==> src/rtl/mac512_operand_loader_if.sv <==
// Stream-in / operand-out bundle for the MAC operand loader.
// Optional MAC_LOADER_STATS_EN adds the pair_count statistics signal.
interface mac512_operand_loader_if #(
    parameter int WORD_W = 32
);
    logic [WORD_W-1:0] in_data;
    logic              in_valid;
    logic              in_ready;
    logic [255:0]      A_out;
    logic [255:0]      B_out;
    logic              op_valid;
    logic              op_take;
`ifdef MAC_LOADER_STATS_EN
    logic [15:0]       pair_count;

    modport master (
        output in_data, in_valid, op_take,
        input  in_ready, A_out, B_out, op_valid, pair_count
    );
    modport slave (
        input  in_data, in_valid, op_take,
        output in_ready, A_out, B_out, op_valid, pair_count
    );
`else
    modport master (
        output in_data, in_valid, op_take,
        input  in_ready, A_out, B_out, op_valid
    );
    modport slave (
        input  in_data, in_valid, op_take,
        output in_ready, A_out, B_out, op_valid
    );
`endif
endinterface

==> src/rtl/mac512_operand_loader.sv <==
// Assembles 256-bit A/B operands from a narrow word stream into a shadow buffer and
// double-buffers them onto A_out/B_out. MAC_LOADER_STATS_EN enables the pair_count counter.
module mac512_operand_loader #(
    parameter int WORD_W = 32,
    parameter int OP_W   = 256
) (
    input  logic                    clk,
    input  logic                    rst_n,
    mac512_operand_loader_if.slave  bus
);
    localparam int N          = OP_W / WORD_W;
    localparam int PAIR_WORDS = 2 * N;
    localparam int CNT_W      = $clog2(PAIR_WORDS);
    localparam logic [CNT_W-1:0] LAST_IDX = CNT_W'(PAIR_WORDS - 1);

    if (OP_W != 256 || (OP_W % WORD_W) != 0) begin : g_bad_cfg
        $error("mac512_operand_loader: WORD_W must divide 256 and OP_W must be 256");
    end

    typedef enum logic {
        FILL = 1'b0,
        HOLD = 1'b1
    } fill_state_t;

    fill_state_t       state_reg;
    logic [CNT_W-1:0]  word_cnt_reg;
    logic              op_valid_reg;
    logic [OP_W-1:0]   a_out_reg;
    logic [OP_W-1:0]   b_out_reg;
    logic [OP_W-1:0]   shadow_a;
    logic [OP_W-1:0]   shadow_b;
    logic              shadow_full;
    logic              accept;
    logic              transfer;

    assign shadow_full = (state_reg == HOLD);
    assign accept      = bus.in_valid && !shadow_full;
    assign transfer    = shadow_full && (!op_valid_reg || bus.op_take);

    // One register per shadow word; the word counter selects which one captures.
    for (genvar gi = 0; gi < N; gi++) begin : g_shadow
        logic [WORD_W-1:0] a_word_reg;
        logic [WORD_W-1:0] b_word_reg;

        always_ff @(posedge clk or negedge rst_n) begin
            if (!rst_n) begin
                a_word_reg <= '0;
                b_word_reg <= '0;
            end else begin
                if (accept && word_cnt_reg == CNT_W'(gi)) begin
                    a_word_reg <= bus.in_data;
                end
                if (accept && word_cnt_reg == CNT_W'(gi + N)) begin
                    b_word_reg <= bus.in_data;
                end
            end
        end

        assign shadow_a[gi*WORD_W +: WORD_W] = a_word_reg;
        assign shadow_b[gi*WORD_W +: WORD_W] = b_word_reg;
    end

    always_ff @(posedge clk or negedge rst_n) begin
        if (!rst_n) begin
            state_reg    <= FILL;
            word_cnt_reg <= '0;
            op_valid_reg <= 1'b0;
            a_out_reg    <= '0;
            b_out_reg    <= '0;
        end else begin
            case (state_reg)
                FILL: begin
                    if (accept) begin
                        if (word_cnt_reg == LAST_IDX) begin
                            word_cnt_reg <= '0;
                            state_reg    <= HOLD;
                        end else begin
                            word_cnt_reg <= word_cnt_reg + CNT_W'(1);
                        end
                    end
                    // Consumer drained the presented pair and nothing is waiting behind it.
                    if (bus.op_take && op_valid_reg) begin
                        op_valid_reg <= 1'b0;
                    end
                end
                HOLD: begin
                    if (transfer) begin
                        a_out_reg    <= shadow_a;
                        b_out_reg    <= shadow_b;
                        op_valid_reg <= 1'b1;
                        state_reg    <= FILL;
                    end
                end
                default: state_reg <= FILL;
            endcase
        end
    end

    assign bus.in_ready = !shadow_full;
    assign bus.op_valid = op_valid_reg;
    assign bus.A_out    = a_out_reg;
    assign bus.B_out    = b_out_reg;

`ifdef MAC_LOADER_STATS_EN
    logic [15:0] pair_count_reg;

    always_ff @(posedge clk or negedge rst_n) begin
        if (!rst_n) begin
            pair_count_reg <= '0;
        end else if (transfer) begin
            pair_count_reg <= pair_count_reg + 16'd1;
        end
    end

    assign bus.pair_count = pair_count_reg;
`endif
endmodule

==> src/flat_wrapper.sv <==
// flat-port wrapper written by rule: the top's interface ports become plain ports
module mac512_operand_loader_flat 
#(
    parameter int WORD_W = 32,
    parameter int OP_W   = 256
)
  (clk, rst_n, bus_in_data, bus_in_valid, bus_op_take, bus_in_ready, bus_A_out, bus_B_out, bus_op_valid);
  mac512_operand_loader_if #(.WORD_W(WORD_W)) bus_i ();
  input  logic clk;
  input  logic rst_n;
  input wire logic [$bits(bus_i.in_data)-1:0] bus_in_data;
  input wire logic [$bits(bus_i.in_valid)-1:0] bus_in_valid;
  input wire logic [$bits(bus_i.op_take)-1:0] bus_op_take;
  output wire logic [$bits(bus_i.in_ready)-1:0] bus_in_ready;
  output wire logic [$bits(bus_i.A_out)-1:0] bus_A_out;
  output wire logic [$bits(bus_i.B_out)-1:0] bus_B_out;
  output wire logic [$bits(bus_i.op_valid)-1:0] bus_op_valid;
  assign bus_i.in_data = bus_in_data;
  assign bus_i.in_valid = bus_in_valid;
  assign bus_i.op_take = bus_op_take;
  assign bus_in_ready = bus_i.in_ready;
  assign bus_A_out = bus_i.A_out;
  assign bus_B_out = bus_i.B_out;
  assign bus_op_valid = bus_i.op_valid;
  mac512_operand_loader #(.WORD_W(WORD_W), .OP_W(OP_W)) u_core (.clk(clk), .rst_n(rst_n), .bus(bus_i));
endmodule
==> config.mk <==
export PLATFORM = ihp-sg13g2
export DESIGN_NAME = mac512_operand_loader_flat
export DESIGN_NICKNAME = d
export VERILOG_FILES = /design/src/rtl/mac512_operand_loader_if.sv /design/src/rtl/mac512_operand_loader.sv /design/src/flat_wrapper.sv
export SDC_FILE = /design/constraint.sdc
export NUM_CORES = 1
export LEC_CHECK = 0
export ABC_AREA = 1
export BUFFER_PORTS_ARGS = -buffer_cell sg13g2_buf_2
export CAP_MARGIN = 10
export CORE_MARGIN = 22
export CORE_UTILIZATION = 40
export DETAILED_ROUTE_END_ITERATION = 8
export SLEW_MARGIN = 20
export SYNTH_ARGS = -nofsm -noshare
export SYNTH_HDL_FRONTEND = slang
export SYNTH_SLANG_ARGS = --single-unit
export TNS_END_PERCENT = 30
==> constraint.sdc <==
create_clock -name clk -period 1.5 [get_ports clk]
set_clock_uncertainty 0.2 [all_clocks]
set_input_delay 0.375 -clock clk [delete_from_list [all_inputs] [get_ports clk]]
set_output_delay 0.375 -clock clk [all_outputs]
set_load 0.02 [all_outputs]
; ---- Word level (Yosys, flattened, before mapping)
; Index checks and enable logic that the tools add are counted.
[totals]
inputBits = 36
elab_cells = 74
ff_bits = 1030
output_inout_bits = 514
[classes]
n_mux = 8
n_reduce_logical = 26
add_sub_neg = 1
eq_ne = 17
bitwise_logic = 1
[op_table]
columns = cell, count
row1 = $eq A4 B4 Y1 const B, 8
row2 = $logic_and A1 B1 Y1, 19
row3 = $eq A4 B3 Y1 const B, 4
row4 = $eq A4 B2 Y1 const B, 2
row5 = $reduce_and A2 Y1, 3
row6 = $mux W1, 5
row7 = $add A4 B1 Y4 const B, 1
row8 = $eq A4 B1 Y1 const B, 1
row9 = $logic_not A4 Y1, 1
row10 = $mux W4, 1
row11 = $pmux W1 S2, 2
row12 = $logic_not A1 Y1, 2
row13 = $ne A2 B1 Y1 const B, 1
row14 = $ne A2 B2 Y1 const B, 1
row15 = $logic_or A1 B1 Y1, 1
row16 = $not A1 Y1, 1

; ---- Depth between registers and ports, before layout
; Gate-level depths: netlist (run 1).
[depth]
word_depth = 5
ltp_mapped = 10
depth_no_buf = 6

; ---- Worst setup path after synthesis (run 1)
; No wires, ideal clock.
[synth_path]
kind = in2reg
start = input port bus_op_take
end = register u_core.b_out_reg[100], in the netlist u_core.bus.B_out[100]
setup_ps = 121
required_ps = 1179
path_stages = 6
path_buffers = 3
setup_slack_ps = 225
arrival_ps = 954
cell_sequence = nand2b_1 -> nand2_1 -> buf_4 -> buf_4 -> buf_4 -> o21ai_1
[synth_via]
elab_chain_len = 3
[synth_lines]
columns = item, line_no
row1 = "start, declared", flat_wrapper.sv:13  ; input wire logic [$bits(bus_i.op_take)-1:0] bus_op_take;
row2 = $logic_or A1 B1 Y1, mac512_operand_loader.sv:38  ; assign transfer = shadow_full && (!op_valid_reg || bus.op_take);
row3 = $logic_and A1 B1 Y1, mac512_operand_loader.sv:38
row4 = $reduce_and A2 Y1 (no line), -
row5 = "end signal, assigned", mac512_operand_loader.sv:89  ; b_out_reg <= shadow_b;
row6 = "end, declared", mac512_operand_loader.sv:29  ; logic [OP_W-1:0] b_out_reg;
; Every way passes these cells.
; A chain may end at the register's enable or synchronous reset.

; ---- Worst setup path after layout (run 1)
[layout_path]
start = register u_core.word_cnt_reg[3]
end = register u_core.g_shadow[2].b_word_reg[19]
[layout_via]
elab_chain_len = 2
[layout_lines]
columns = item, line_no
row1 = "start, declared", mac512_operand_loader.sv:26  ; logic [CNT_W-1:0] word_cnt_reg;
row2 = "start signal, assigned", mac512_operand_loader.sv:78  ; word_cnt_reg <= word_cnt_reg + CNT_W'(1);
row3 = $eq A4 B4 Y1, mac512_operand_loader.sv:53  ; if (accept && word_cnt_reg == CNT_W'(gi + N)) begin
row4 = $logic_and A1 B1 Y1, mac512_operand_loader.sv:53
row5 = "end signal, assigned", mac512_operand_loader.sv:54  ; b_word_reg <= bus.in_data;
row6 = "end, declared", mac512_operand_loader.sv:43  ; logic [WORD_W-1:0] b_word_reg;
; Every way passes these cells.

==> results of run 1 <==
[cells by family after synthesis]
family	count (synthesis)
compound gates	642
simple gates	1824
flops	1030
buf+inv	925
xor+xnor	3
[final cells by class]
type / count / share of cell area
flip-flops and latches: 1030 / 0.512
inverters: 550 / 0.0305
multi-input cells: 2469 / 0.208
clock inverters: 1 / 0.0000736
repair buffers: 1418 / 0.168
clock buffers: 179 / 0.0824
[cell usage after synthesis]
cell / n
nand2_1: 1376
nand2b_1: 2
inv_2: 1
nand3_1: 137
nor2_2: 1
inv_1: 548
buf_2: 137
buf_4: 86
nand2_2: 45
nand4_1: 256
nor2_1: 4
buf_16: 10
dfrbpq_1: 1030
buf_8: 50
buf_1: 92
o21ai_1: 642
nor3_1: 3
xnor2_1: 3
inv_8: 1
[worst max-delay path: cells and delay by family (launching register included)]
family | cells | cell delay, ns
buf+inv | 4 | 0.52
flops | 1 | 0.20
simple gates | 3 | 0.38
[power by group]
part	total [mW]	internal (mW)	switching, mW
clock	26.0	17.4	8.58
combinational	23.6	9.28	14.4
sequential	57.7	53.1	4.67
total	107	79.7	27.6
[metrics by stage]
step | std cells | cell area [µm²] | total power [mW]
3_3_place_gp | 5450 | 90200 | 81.0
5_1_grt | 5647 | 98600 | 112
3_5_place_dp | 5457 | 90200 | 81.5
6_report | 5647 | 98600 | 107
4_1_cts | 5647 | 98600 | 108
2_1_floorplan | 4424 | 78700 | 69.4
[worst max-delay path by stage]
stage | startpoint | to
floorplan | bus_op_take | u_core.bus.B_out[100]
global placement | bus_in_valid | u_core.g_shadow[0].a_word_reg[17]
detailed placement | bus_op_take | u_core.bus.B_out[240]
CTS | u_core.bus.op_valid | bus_op_valid
global route | u_core.shadow_full | u_core.g_shadow[1].a_word_reg[14]
finish | u_core.word_cnt_reg[3] | u_core.g_shadow[2].b_word_reg[19]
[what timing repair did]
item / in CTS / in global routing
gates resized for setup: 6 / 7
hold buffers: 10 / 0
pin swaps: 0 / 0
endpoints found under the setup margin: 145 / 62
endpoints found under the hold margin: 16 / 0
[per-layer routing]
metal,up-vias,wire length [µm],GRT usage
Metal3,756,88500,0.169
Metal2,16300,103000,0.256
Metal5,-,152,0.000270
Metal4,15,6940,0.00377
Metal1,17400,-,-
==> results.md, run 1 <==
- HPWL after detailed placement: 155000 µm
- Drt drc: 0
- Slew HR: 0.878
- Status: complete, but fails checks
- Hold WS: 0.0824 ns
- Post-synthesis xor/xnor area fraction: 0.000553
- Top post-synthesis cells by area: dfrbpq_1 64%, nand2_1 13%, o21ai_1 7.4%, inv_1 3.8%, nand4_1 3.5%
- WP data required: 1.58 ns
- Max Transition Viols Final: 0
- Worst skew pair latency: 0.40 ns
- Yosys top cell by area: dfrbpq_1
- Seq/Total Area, Yosys: 0.641
- First-pass GRT wire length: 282000 µm
- Slowest CP cell: dfrbpq_1
- IO Port Bufs: 549
- CTS tree: built
- Die Y: 488 µm
- Clock Sink Count: 1030
- Crit Path Class: register to register
- Failing checks: fanout limit
- Worst Reg2Reg Path Length in Cells: 7
- Tcrit/Tclk final: 0.958
- Initial antenna violation count: 0
- Reg-to-Reg Start: u_core.word_cnt_reg[3]
- Leak Pwr: 6870 nW
- Total CTS buffers: 178
- Drt wl/cell: 35.2 µm
- Crit path max fanout: 8
- Worst hold stages: 2
- Distinct cells, synth: 19
- Setup crit end kind: register
- Complex-gate fraction of the synthesized area: 0.0740
- Layout fillers: 10800
- Area share of the largest cell type after synthesis: 0.641
- P per Cell Area: 1090 mW/mm²
- Max-fanout violation count: 1
- Worst-path clk slew: 0.02 ns
- Main combinational cell family by area after synthesis: simple AND/OR/NAND/NOR gates
- Mux cell area share after synthesis: 0
- Simple-gate share of the synthesized area: 0.185
- Max-cap violations: 0
- Tightest Hold Check Type: register to register
- Critical Path Start Type: register
- Post-Syn Area: 0.0787 mm²
- Global Route Usage Sum: 0.105
- Multi-input gate area: 0.0205 mm²
- Fin util: 0.503
- CP arrival: 1.52 ns
- Synth warn: 1
- Fin. Hold Viols: 0
- Area delta synth->final: 25.2%
- VDD IR-drop max: 38.0 mV
- 1st-iter DRT viols: 2098
- Tapcell count: 0
- Peak Freq: 0.696 GHz
- Post-synthesis register bit count: 1030
- Vias in the first global route: 34600
- Setup tns final: 0 ns
- Hold EP: u_core.bus.A_out[119]
- Setup violations, final: 0
- FF+latch area: 0.0505 mm²
- Pre-CTS setup slack: -0.413 ns
- Core box area: 0.196 mm²
- Share of cells above drive strength 1: 0.230
- Boundary pin count: 550
- Worst-case clock buffer depth: 4
- Most frequent cells in the layout: 1375 x nand2_1, 1029 x dfrbpq_1, 715 x buf_2, 642 x o21ai_1, 548 x inv_1
- Avg Vias per Cell: 6.10
- CTS root buf: buf_16
- GRT overflow: 0
- Post-layout net count: 5683
- Gpl congestion: 0.542
- R2r endpoint: u_core.g_shadow[2].b_word_reg[19]
- Min-delay src: u_core.bus.A_out[119]
- RSZ-0062 raised after global routing: true
- Drt first pass iters: 5
- Pin count of the biggest net entering global routing: 17
- Syn_area_per_cell: 17.8 µm²
- Initial core utilization: 0.401
- Worst R2R Setup Slack: 0.06 ns
- # Post-CTS Setup Buffers: 0
- ANT cells: 0
- H-tree lvl count: 5
- Commonest non-fill, non-tap cell in the layout: nand2_1
- Synthesized instance count: 4424
- CP cell instances: inv_1 > nor2_1 > buf_8 > buf_2 > buf_1 > nand3_1 > nand2_1
- Slowest stage delay, CP: 0.20 ns
- Worst Tran Pin Value: 0.305 ns
- Full die area: 0.238 mm²
- Post-route ant nets: 0
- Synthesized Nets: 4460
- Site Rows: 117
- Via count: 34400
- Total Wirelength: 199000 µm
- Min Clock Period, post-route: 1.44 ns
- Die X: 488 µm
- Final worst slack: 0.0623 ns
(Power assumes the default switching activity.)
==> inputs of run 2 (changes only) <==
--- a/config.mk
+++ b/config.mk
@@ -10,6 +10,7 @@
 export CAP_MARGIN = 10
 export CORE_MARGIN = 22
 export CORE_UTILIZATION = 40
+export CTS_BUF_LIST = sg13g2_buf_4
 export DETAILED_ROUTE_END_ITERATION = 8
 export SLEW_MARGIN = 20
 export SYNTH_ARGS = -nofsm -noshare
==> run 2 against run 1 <==
  * Sequential power is 3% higher
  * Final cell count is 7.4% higher
  * Wire length is 6.6% higher
  * Sequential share of layout area is 2.0 points lower
  * Maximum frequency is 9.9% lower
  * Total power is 3.1% lower
  * Setup slack worse by 0.16 ns
  * The run ends with fanout limit, setup timing unresolved
  * Utilization is 2.9 points higher
  * Count of clock-buffer cells in the layout is 62 higher
  * First-iteration DRC count is 19% higher
==> results.md, run 2 (synthesis results as in run 1) <==
- Max-fanout violation count: 1
- VDD IR-drop max: 28.9 mV
- R2r endpoint: u_core.g_shadow[3].a_word_reg[21]
- Failing checks: fanout limit, setup timing
- Site Rows: 117
- Setup violations, final: 318
- Core box area: 0.196 mm²
- Crit Path Class: input pin to register
- Overall Power: 104 mW
- Tightest Hold Check Type: register to register
- P per Cell Area: 997 mW/mm²
- WP data required: 1.80 ns
- CP cell instances: dlygate4sd3_1 > buf_2 > nand2b_1 > nand2_1 > buf_8 > buf_16 > buf_16 > buf_2 > buf_8 > buf_2 > nand2_1 > o21ai_1
- Slowest CP cell: dlygate4sd3_1
- HPWL after detailed placement: 155000 µm
- Max Transition Viols Final: 0
- Area delta synth->final: 32.5%
- Commonest non-fill, non-tap cell in the layout: nand2_1
- Share of cells above drive strength 1: 0.308
- Reg-to-Reg Start: u_core.shadow_full
- RSZ-0062 raised after global routing: true
- Avg Vias per Cell: 6.03
- Most frequent cells in the layout: 1376 x nand2_1, 686 x buf_8, 642 x o21ai_1, 606 x inv_1, 574 x buf_1
- Drt first pass iters: 7
- First-pass GRT wire length: 287000 µm
- Initial core utilization: 0.401
- Worst R2R Setup Slack: -0.06 ns
- Worst Reg2Reg Path Length in Cells: 9
- Total Wirelength: 212000 µm
- Tcrit/Tclk final: 1.06
- Post-Layout Cell Count: 6063
- Total CTS buffers: 227
- Critical Path Start Type: input pin
- Boundary pin count: 550
- Setup crit end kind: register
- Drt wl/cell: 34.9 µm
- GRT overflow: 0
- Status: complete, but fails checks
- Full die area: 0.238 mm²
- Fin. Hold Viols: 0
- Metal4 Wirelength: 9360 µm
- Leak Pwr: 6700 nW
- Crit path max fanout: 8
- Final worst slack: -0.0949 ns
- Worst-case clock buffer depth: 4
- Clock Sink Count: 1030
- H-tree lvl count: 5
- Fin area: 0.104 mm²
- IO Port Bufs: 549
- Drt drc: 0
- Setup tns final: -4.53 ns
- Post-route ant nets: 0
- Peak Freq: 0.627 GHz
- Vias in the first global route: 35700
- Post-layout net count: 5993
- Routed length on Metal3: 91100 µm
- Die Y: 488 µm
- Worst-path clk slew: 0.05 ns
- ANT cells: 0
- Tapcell count: 0
- Worst Tran Pin Value: 0.312 ns
- Metal2 layer wirelength in the final routing: 111000 µm
- Initial antenna violation count: 1
- Via count: 36600
- DP Area: 0.0902 mm²
- Most used cell, CP: buf_2
- Gpl congestion: 0.542
- Global Route Usage Sum: 0.107
- Min Clock Period, post-route: 1.59 ns
- Worst hold stages: 2
- Die X: 488 µm
- Max-cap violations: 0
- Pin count of the biggest net entering global routing: 17
- Worst skew pair latency: 0.65 ns
- Hold EP: u_core.bus.B_out[254]
- Slowest stage delay, CP: 0.42 ns
- 1st-iter DRT viols: 2504
- CTS tree: built
- Slew HR: 0.876
- Placed cell count: 5457
- CP arrival: 1.90 ns
- CTS root buf: buf_4
- Min-delay src: u_core.g_shadow[7].b_word_reg[30]
## run 2: cell types whose count changed in the layout (fill, tap and decap cells not counted), moves of 10 or more
cell,before,now
buf_1,339,574
buf_16,188,10
buf_2,715,251
buf_4,125,364
buf_8,220,686
dfrbpq_1,1029,563
dfrbpq_2,1,467
dlygate4sd3_1,10,35
inv_1,548,606
inv_2,2,27
inv_4,0,10
## run 2: through the flow
stage | worst slack (ns) | hold WS, ns | utilization
global placement | -0.274 | 0.0748 | 0.460
CTS | -0.164 | 0.0887 | 0.507
detailed placement | -0.413 | 0.0772 | 0.460
finish | -0.0949 | 0.0837 | 0.532
global route | -0.237 | 0.0759 | 0.532
floorplan | 0.225 | 0.0646 | -
## run 2: how the worst max path moves through the flow
stage	start	end	slack (ns)	depth (start not counted)
CTS	u_core.shadow_full	bus_in_ready	-0.16	2
finish	bus_op_take	u_core.bus.B_out[122]	-0.09	12
global placement	bus_in_valid	u_core.g_shadow[0].a_word_reg[17]	-0.27	9
floorplan	bus_op_take	u_core.bus.B_out[100]	0.22	6
detailed placement	bus_op_take	u_core.bus.B_out[240]	-0.41	11
global route	u_core.shadow_full	bus_in_ready	-0.24	2
## run 2: area by class of cell
| cell class | instances | area (µm²) |
|---|---|---|
| Clock buffer | 241 | 3500 |
| Clock inverter | 94 | 613 |
| Timing Repair Buffer | 1679 | 25400 |
| Multi-Input combinational cell | 2469 | 20500 |
| Sequential cell | 1030 | 51300 |
| Fill cell | 10300 | 91800 |
| Inverter | 550 | 3010 |
## run 2: timing repair
action	in CTS	in global routing
hold endpoints to repair	520	0
resized for setup	500	470
hold buffers	35	0
setup buffers	95	141
setup endpoints to repair	666	983
pin swaps	0	2
## run 2: worst max-delay path, delay by kind of cell
family,cells,cell delay (ns)
buffers and inverters,8,1.18
and+or+nand+nor,3,0.27
AOI/OAI and AO/OA,1,0.07
## run 2: metal layers
layer | global-route usage | share of wire | up-vias
Metal1 | - | - | 18100
Metal2 | 0.261 | 0.53 | 17500
Metal3 | 0.169 | 0.43 | 1004
Metal4 | 0.00548 | 0.044 | 17
Metal5 | 0 | 0.00031 | -
## run 2: report_power, final
| group | internal [mW] | total (mW) | switching [mW] |
|---|---|---|---|
| Sequential | 53.7 | 59.4 | 5.67 |
| Combinational | 16.0 | 31.4 | 15.4 |
| Clock | 6.17 | 13.3 | 7.08 |
==> inputs of run 3 (changes only) <==
--- a/config.mk
+++ b/config.mk
@@ -9,9 +9,10 @@
 export BUFFER_PORTS_ARGS = -buffer_cell sg13g2_buf_2
 export CAP_MARGIN = 10
 export CORE_MARGIN = 22
-export CORE_UTILIZATION = 40
+export CORE_UTILIZATION = 55
 export CTS_BUF_LIST = sg13g2_buf_4
 export DETAILED_ROUTE_END_ITERATION = 8
+export PLACE_DENSITY = 0.79
 export SLEW_MARGIN = 20
 export SYNTH_ARGS = -nofsm -noshare
 export SYNTH_HDL_FRONTEND = slang
==> run 3 against run 2 <==
  * Worst hold slack got worse by 0.012 ns
  * Global-route usage grew 4.4 points
  * Utilization grew 20 points
  * Critical endpoint is now u_core.bus.B_out[221]
  * The run still ends with fanout limit, setup timing unresolved
  * Register-to-register slack lost 0.13 ns
  * Wire length grew 17%
==> results.md, run 3 (synthesis results as in run 1) <==
- DP Area: 0.0892 mm²
- Site Rows: 99
- ANT cells: 0
- HPWL after detailed placement: 150000 µm
- Drt drc: 0
- Total CTS buffers: 221
- RSZ-0062 raised after global routing: true
- Setup violations, final: 331
- Slowest stage delay, CP: 0.22 ns
- Setup crit end kind: register
- Peak Freq: 0.593 GHz
- Global routing's busiest layer: Metal2
- 1st-iter DRT viols: 4534
- Critical Path Start Type: register
- Failing checks: fanout limit, setup timing
- Most frequent cells in the layout: 1374 x nand2_1, 667 x buf_8, 642 x o21ai_1, 635 x buf_1, 627 x inv_1
- Post-Layout Cell Count: 6084
- Max-cap violations: 0
- Tightest Hold Check Type: input pin to asynchronous set/reset pin
- Global Route Usage Sum: 0.151
- Worst skew pair latency: 0.66 ns
- Leak Pwr: 3450 nW
- CTS root buf: buf_4
- Slowest CP cell: dfrbpq_2
- Drt wl/cell: 40.7 µm
- Initial core utilization: 0.557
- R2r endpoint: u_core.bus.B_out[221]
- VDD IR-drop max: 21.2 mV
- Boundary pin count: 550
- Tcrit/Tclk final: 1.13
- Via count: 41800
- Worst-path clk slew: 0.06 ns
- Full die area: 0.178 mm²
- CTS tree: built
- Worst Tran Pin Value: 0.360 ns
- P per Cell Area: 1030 mW/mm²
- Vias in the first global route: 36700
- Avg Vias per Cell: 6.88
- CP bufs+invs: 5
- Fin area: 0.104 mm²
- Setup crit start: u_core.bus.op_valid
- H-tree lvl count: 5
- Critical Path End: u_core.bus.B_out[221]
- Clock Sink Count: 1030
- First-pass GRT wire length: 306000 µm
- CP delay by family, top: buffers and inverters
- Metal2 Usage GRT: 0.387
- Gpl congestion: 0.558
- Status: complete, but fails checks
- Die Y: 422 µm
- Share of cells above drive strength 1: 0.298
- Post-route ant nets: 0
- Drt first pass iters: 5
- Max Transition Viols Final: 0
- Post-layout net count: 6010
- Global Route Metal4 Usage: 0.0226
- Reg-to-Reg Start: u_core.bus.op_valid
- Metal3 GRT Util: 0.214
- Core box area: 0.141 mm²
- Area delta synth->final: 32.2%
- Fin. Hold Viols: 0
- Worst-case clock buffer depth: 4
- CP arrival: 1.93 ns
- CP cell instances: buf_1 > nand2b_2 > nand2_2 > buf_8 > buf_1 > buf_1 > buf_1 > nand2_1 > o21ai_1
- Pin count of the biggest net entering global routing: 17
- Crit Path Class: register to register
- Tapcell count: 0
- Slew HR: 0.856
- Total Wirelength: 248000 µm
- Initial antenna violation count: 1
- Commonest non-fill, non-tap cell in the layout: nand2_1
- Min Clock Period, post-route: 1.69 ns
- WP data required: 1.75 ns
- Placed cell count: 5429
- Max-fanout violation count: 1
- Worst Reg2Reg Path Length in Cells: 9
- Most used cell, CP: buf_1
- Die X: 422 µm
- IO Port Bufs: 549
- GRT overflow: 0
- Final worst slack: -0.188 ns
- WP depth: 9
- Crit path max fanout: 8
- Worst R2R Setup Slack: -0.19 ns
==> run 3: cell count changes in the layout (fill, tap and decap cells not counted), sizes merged <==
| cell | delta |
|---|---|
| inv | +6 |
| buf | +5 |
| dlygate4sd3 | +10 |
==> run 3: final cells by class <==
class                      instances  area [µm²]
clock inverter                   100         599
clock buffer                     233        3380
multi-input combinational       2469       20500
timing repair buffer            1702       25300
sequential                      1030       51300
fill                            5179       37300
inverter                         550        3010
==> run 3: per-stage QoR <==
step	setup WS (ns)	setup TNS (ns)	total power, mW	utilization	hold slack, ns
finish	-0.188	-6.88	107	0.736	0.0715
global route	-0.210	-80.37	110	0.736	0.000789
CTS	-0.0865	-26.84	98.0	0.699	0.0165
detailed placement	-0.545	-108.69	80.8	0.631	0.0769
global placement	-0.190	-65.85	79.8	0.630	0.0748
floorplan	0.225	0	69.4	-	0.0646
==> run 3: worst reg2reg max path, stage by stage, from the launching register on <==
cell,delay [ns]
dfrbpq_2,0.22
buf_1,0.09
nand2b_2,0.09
nand2_2,0.10
buf_8,0.11
buf_1,0.08
buf_1,0.17
buf_1,0.21
nand2_1,0.10
o21ai_1,0.13
==> run 3: what timing repair did <==
action | 4_1_cts | 5_1_grt
endpoints found under the setup margin | 570 | 993
endpoints found under the hold margin | 430 | 9
hold buffers | 40 | 5
pin swaps | 1 | 8
gates resized for setup | 542 | 499
setup buffers | 96 | 182
==> run 3: how the worst min path moves through the flow <==
stage                                         to                              start  slack (ns)  depth (start not counted)
3_5_place_dp   u_core.g_shadow[5].b_word_reg[22]  u_core.g_shadow[5].b_word_reg[22]        0.08                          2
4_1_cts                     u_core.bus.A_out[86]                              rst_n        0.02                          4
6_report       u_core.g_shadow[6].a_word_reg[23]                              rst_n        0.07                          4
2_1_floorplan   u_core.g_shadow[6].b_word_reg[0]   u_core.g_shadow[6].b_word_reg[0]        0.06                          2
5_1_grt                    u_core.bus.B_out[186]                              rst_n      0.0008                          3
3_3_place_gp   u_core.g_shadow[2].a_word_reg[18]  u_core.g_shadow[2].a_word_reg[18]        0.07                          2
==> run 3: per-layer routing <==
metal | vias up | routed length (µm)
Metal1 | 18100 | -
Metal2 | 20300 | 122000
Metal3 | 3367 | 91600
Metal4 | 57 | 34000
Metal5 | - | 380
==> run 3: power by group <==
part	internal (mW)	total, mW	switching (mW)
clock	5.97	13.7	7.68
combinational	15.9	33.4	17.5
sequential	53.7	59.9	6.21
total	75.5	107	31.3
